[config.mk]
export PLATFORM = asap7
export DESIGN_NAME = direction_input_flat
export DESIGN_NICKNAME = d
export VERILOG_FILES = /design/src/rtl/direction_input_if.sv /design/src/rtl/direction_input.sv /design/src/flat_wrapper.sv
export SDC_FILE = /design/constraint.sdc
export NUM_CORES = 1
export LEC_CHECK = 0
export ABC_AREA = 1
export BUFFER_PORTS_ARGS = -buffer_cell BUFx2_ASAP7_75t_R
export CORE_MARGIN = 1.2
export CORE_UTILIZATION = 35
export CORNER = BC
export CTS_CLUSTER_SIZE = 14
export DETAILED_ROUTE_END_ITERATION = 12
export MAX_ROUTING_LAYER = M5
export SLEW_MARGIN = 20
export SYNTH_ARGS = -nofsm -noshare
export SYNTH_HDL_FRONTEND = slang
export SYNTH_SLANG_ARGS = --single-unit
[constraint.sdc]
# times in ps, capacitances in fF
create_clock -name clk -period 157 [get_ports clk]
set_input_delay 31.4 -clock clk [delete_from_list [all_inputs] [get_ports clk]]
set_output_delay 31.4 -clock clk [all_outputs]
set_load 2 [all_outputs]
[src/rtl/direction_input_if.sv]
// Button/direction bundle between the board buttons, game logic and direction_input.
interface direction_input_if;
  logic       btn_left;
  logic       btn_up;
  logic       btn_right;
  logic       btn_down;
  logic       move_tick;
  logic [1:0] direction;
  logic       press_pulse;

  modport master (
    output btn_left, btn_up, btn_right, btn_down, move_tick,
    input  direction, press_pulse
  );

  modport slave (
    input  btn_left, btn_up, btn_right, btn_down, move_tick,
    output direction, press_pulse
  );
endinterface

[src/rtl/direction_input.sv]
// Raw push-buttons -> debounced one-shot turn requests -> registered snake direction.
// Define DIRECTION_REVERSE_GUARD_EN to reject 180-degree reversals against the last move.
module direction_input #(
  parameter int DEBOUNCE_CYCLES = 125000,
  parameter bit BTN_ACTIVE_LOW  = 1'b1
) (
  input  logic             clk,
  input  logic             reset,
  direction_input_if.slave bus
);
  localparam int              CW        = $clog2(DEBOUNCE_CYCLES);
  localparam logic [CW-1:0]   CNT_LAST  = CW'(DEBOUNCE_CYCLES - 1);
  localparam logic [1:0]      DIR_RIGHT = 2'b10;

  // Bit index equals the direction code: LEFT, TOP, RIGHT, DOWN.
  logic [3:0] raw, pressed, rise;
  assign raw     = {bus.btn_down, bus.btn_right, bus.btn_up, bus.btn_left};
  assign pressed = BTN_ACTIVE_LOW ? ~raw : raw;

  for (genvar i = 0; i < 4; i++) begin : g_btn
    logic [1:0]    sync;
    logic [CW-1:0] cnt;
    logic          stable, stable_d;

    always_ff @(posedge clk) begin
      if (reset) begin
        sync     <= '0;
        cnt      <= '0;
        stable   <= 1'b0;
        stable_d <= 1'b0;
      end else begin
        sync     <= {sync[0], pressed[i]};
        stable_d <= stable;
        if (sync[1] == stable) begin
          cnt <= '0;
        end else if (cnt == CNT_LAST) begin
          stable <= sync[1];
          cnt    <= '0;
        end else begin
          cnt <= cnt + 1'b1;
        end
      end
    end

    assign rise[i] = stable & ~stable_d;
  end

  // Lowest code wins; losing simultaneous presses are dropped.
  logic       req_vld;
  logic [1:0] req;
  always_comb begin
    req_vld = |rise;
    req     = 2'b00;
    for (int i = 3; i >= 0; i--)
      if (rise[i]) req = 2'(i);
  end

  logic accept;
`ifdef DIRECTION_REVERSE_GUARD_EN
  logic [1:0] committed, ref_dir;
  // A tick this cycle commits the current direction, so guard against that one.
  assign ref_dir = bus.move_tick ? bus.direction : committed;
  assign accept  = req_vld && (req != (ref_dir ^ 2'b10));

  always_ff @(posedge clk) begin
    if (reset)              committed <= DIR_RIGHT;
    else if (bus.move_tick) committed <= bus.direction;
  end
`else
  logic unused_tick;
  assign unused_tick = bus.move_tick;
  assign accept      = req_vld;
`endif

  always_ff @(posedge clk) begin
    if (reset) begin
      bus.direction   <= DIR_RIGHT;
      bus.press_pulse <= 1'b0;
    end else begin
      bus.press_pulse <= accept;
      if (accept) bus.direction <= req;
    end
  end
endmodule

[src/flat_wrapper.sv]
// flat-port wrapper written by rule: the top's interface ports become plain ports
module direction_input_flat 
#(
  parameter int DEBOUNCE_CYCLES = 125000,
  parameter bit BTN_ACTIVE_LOW  = 1'b1
)
  (clk, reset, bus_btn_left, bus_btn_up, bus_btn_right, bus_btn_down, bus_move_tick, bus_direction, bus_press_pulse);
  direction_input_if bus_i ();
  input  logic clk;
  input  logic reset;
  input wire logic [$bits(bus_i.btn_left)-1:0] bus_btn_left;
  input wire logic [$bits(bus_i.btn_up)-1:0] bus_btn_up;
  input wire logic [$bits(bus_i.btn_right)-1:0] bus_btn_right;
  input wire logic [$bits(bus_i.btn_down)-1:0] bus_btn_down;
  input wire logic [$bits(bus_i.move_tick)-1:0] bus_move_tick;
  output wire logic [$bits(bus_i.direction)-1:0] bus_direction;
  output wire logic [$bits(bus_i.press_pulse)-1:0] bus_press_pulse;
  assign bus_i.btn_left = bus_btn_left;
  assign bus_i.btn_up = bus_btn_up;
  assign bus_i.btn_right = bus_btn_right;
  assign bus_i.btn_down = bus_btn_down;
  assign bus_i.move_tick = bus_move_tick;
  assign bus_direction = bus_i.direction;
  assign bus_press_pulse = bus_i.press_pulse;
  direction_input #(.DEBOUNCE_CYCLES(DEBOUNCE_CYCLES), .BTN_ACTIVE_LOW(BTN_ACTIVE_LOW)) u_core (.clk(clk), .reset(reset), .bus(bus_i));
endmodule
==> results.py <==
metrics = {
    "timing": {
        "fin_ws_ps": -4.88,
        "fmax_ghz": 6.18,
        "slew_headroom_pct": 86.9,
        "fin_skew_ps": 3.17,
        "tightest_slew_ps": 41.8,
        "rsz0062_at_grt": "yes",
        "period_minus_slack_ps": 162,
        "hold_viol_final": 0,
        "setup_viol": 16,
        "fin_crit_sh_pct": 103,
        "whs_ps": 8.87,
        "slew_violations": 0,
    },
    "worst_setup_path": {
        "worstSetupEndpointType": "flip-flop",
        "critPathMaxStageDelay_ps": 43,
        "start_kind": "flip-flop",
        "timing.rr.end": "u_core.g_btn[3].cnt[9]",
        "r2r-start": "u_core.g_btn[3].cnt[0]",
        "cp_cell_sequence": "NOR2x1 > NAND2x2 > BUFx6f > NOR2x2 > INVx2 > OAI21x1 > BUFx3 > NOR2x1",
        "worst_path_max_delay_cell": "DFFHQNx1",
        "reg2reg_slack_ps": -5,
        "worstPathArrival_ps": 202,
        "critical_path_class": "reg2reg",
        "crit_top_cell": "NOR2x1",
        "ff2ff_path_depth": 8,
        "critPathRequiredTime_ps": 197,
        "worst-path-max-fanout": 6,
    },
    "synthesis": {
        "synthArstFlopShare_pct": 0,
        "yosys_warnings": 1,
        "avgSynthCellArea_um2": 0.132,
        "syn_area_um2": 67.7,
        "synth_flop_cell": "DFFHQNx1",
        "seq_area_frac_synth_pct": 37.5,
        "synth_fp_nets": 518,
        "syn_inst": 511,
        "ys_seq_elements": 87,
        "ys_types": 25,
    },
    "floorplanning": {
        "die_w_um": 16.3,
        "initial_core_util_pct": 36.2,
        "dieHeight_um": 16.3,
        "core_area_um2": 187,
        "rows": 50,
        "dieArea_um2": 266,
        "pin_count": 10,
    },
    "routing": {
        "top_layer": "M5",
        "wl_m3_um": 497,
        "drt_pass1_iterations": 4,
        "routedWlPerCell_um": 1.29,
        "ant_nets": 0,
        "via_per_inst": 5.41,
        "drcViolationCount": 0,
        "dr_wl_m4_um": 21,
        "first_iter_violations": 58,
        "totalWireLength_um": 984,
        "wl_m2_um": 437,
        "vias": 4125,
    },
    "cts": {
        "clock-sinks": 87,
        "cts_made_buffers": 9,
        "cts_tree": "built",
        "root_buffer": "BUFx4",
        "clk_path_buf_depth": 2,
        "cts_htree_levels": 3,
        "clk_pin_slew_worst_paths_ps": 20,
        "clkLatencyLatePin_ps": 49,
    },
    "power": {
        "leakagePower_nw": 62.2,
        "power_mw": 1.54,
        "max-vdd-ir-drop_uv": 5810,
        "power_density_mw_per_mm2": 17700,
    },
    "worst_hold_path": {
        "holdCritPathClass": "in2reg",
        "hp-start": "reset",
        "min_to": "u_core.g_btn[1].stable",
        "whs_path_depth": 4,
    },
    "placement": {
        "dpl.hpwl_um": 742,
        "gp_congestion": 0.558,
        "io_buffers": 8,
        "place_area_um2": 80.3,
        "pre_cts_slack_ps": -10.7,
    },
    "outcome": {
        "failed_checks": "setup timing",
        "status": "finished with violations",
    },
    "global_routing": {
        "grt_usage_pct": 6.22,
        "grt_pass1_vias": 4215,
        "grt_overflow": 0,
        "grt_pass1_wl_mm": 1.71,
        "grt_max_degree": 15,
    },
    "final_layout": {
        "syn_to_final_growth_pct": 28.3,
        "final_area_um2": 86.8,
        "n_antenna_cell": 0,
        "final_util_pct": 46.5,
        "drive_gt1_share_pct": 40.0,
        "nNetsFinal": 665,
    },
    "run": {
        "cap_violations": 0,
    },
}
==> worst max-delay path by stage <==
stage	startpoint	to	slack, ps	cells after the start
3_5_place_dp	u_core.g_btn[3].cnt[1]	u_core.g_btn[3].cnt[13]	-11	7
2_1_floorplan	u_core.g_btn[1].cnt[0]	u_core.g_btn[1].cnt[11]	-21	7
3_3_place_gp	u_core.g_btn[3].cnt[1]	u_core.g_btn[3].cnt[13]	-10	7
4_1_cts	u_core.g_btn[3].cnt[1]	u_core.g_btn[3].cnt[13]	-11	7
5_1_grt	u_core.g_btn[3].cnt[0]	u_core.g_btn[3].cnt[15]	-12	8
6_report	u_core.g_btn[3].cnt[0]	u_core.g_btn[3].cnt[9]	-5	8
==> Yosys cell counts (5+ instances only) <==
library cell / count / area share (%)
NAND2x1: 57 / 7.4
AOI21x1: 21 / 3.6
OAI21x1: 19 / 3.3
DFFHQNx1: 87 / 38
BUFx6f: 6 / 1.3
NOR2x1: 120 / 16
XNOR2x2: 13 / 3.1
XOR2x2: 23 / 5.5
NAND3x1: 21 / 5.0
AND2x2: 16 / 2.1
AO21x1: 15 / 1.9
NOR2x2: 5 / 1.1
AND3x1: 6 / 0.78
NOR3x1: 17 / 4.0
INVx1: 60 / 3.9
NAND2x2: 5 / 1.1
OA21x2: 10 / 1.5
==> per-layer routing <==
| metal | vias to the layer above | track usage (%) |
|---|---|---|
| M5 | 0 | 2.00 |
| M4 | 17 | 0.871 |
| M3 | 40 | 9.59 |
| M1 | 1874 | - |
| M2 | 2194 | 10.8 |
| M6 | 0 | - |
| M7 | - | - |
==> report_power, final <==
part / switching [mW] / total [mW] / internal (mW)
Combinational: 0.0248 / 0.0470 / 0.0221
Clock: 0.303 / 0.656 / 0.353
Sequential: 0.00309 / 0.836 / 0.833
Total: 0.331 / 1.54 / 1.21
==> state kept, by name, indices dropped and copies added, names as in the netlist <==
| register | cells |
|---|---|
| u_core.g_btn.stable_d | 4 |
| u_core.bus.direction | 2 |
| u_core.g_btn.stable | 4 |
| u_core.g_btn.sync | 8 |
| u_core.g_btn.cnt | 68 |
| u_core.bus.press_pulse | 1 |
==> layout by cell type, fill, tap and decap left out, types with 2 or more instances in the layout <==
cell	instances
AND2x2	16
AND3x1	6
AND4x1	2
AO21x1	15
AOI21x1	21
BUFx2	17
BUFx24	2
BUFx3	114
BUFx4	9
BUFx4f	3
BUFx6f	14
DFFHQNx1	85
DFFHQNx2	2
INVx1	56
INVx2	5
NAND2x1	50
NAND2x2	12
NAND3x1	19
NAND3x2	2
NOR2x1	107
NOR2x2	18
NOR3x1	15
NOR3x2	2
OA21x2	10
OAI21x1	19
XNOR2x2	13
XOR2x2	23
==> repair_timing <==
action / CTS / global route
cloned: 0 / 4
pin swaps: 9 / 26
gates resized for setup: 4 / 23
hold buffers: 8 / 0
setup endpoints to repair: 24 / 50
endpoints found under the hold margin: 4 / 0
setup buffers: 3 / 18
==> area by class of cell <==
class	count	area (um^2)
Clock inverter	2	0.175
Inverter	62	2.89
Fill cell	904	99.8
Clock buffer	14	2.10
Multi-Input combinational cell	353	40.0
Tap cell	100	2.92
Sequential cell	87	25.4
Timing Repair Buffer	145	13.3
==> critical path: cells and delay by family (launching register included) <==
family | cells | cell delay, ps
flops | 1 | 43
buf+inv | 3 | 46
simple gates | 4 | 51
compound gates | 1 | 12
==> metrics by stage <==
stage	instances	setup TNS [ps]
after global placement	714	-103
final	763	-45.0
after floorplan	511	-726
after global routing	763	-241
after detailed placement	714	-159
after CTS	741	-42.1
==> cell families after synthesis <==
kind of cell | count (synthesis) | share of synthesized area [%]
buffers and inverters | 71 | 5.84
DFF | 87 | 37.5
AOI/OAI and AO/OA | 67 | 10.8
xor gates and xnor gates | 36 | 8.53
and+or+nand+nor | 250 | 37.3
Power figures use the tool's default switching activity.
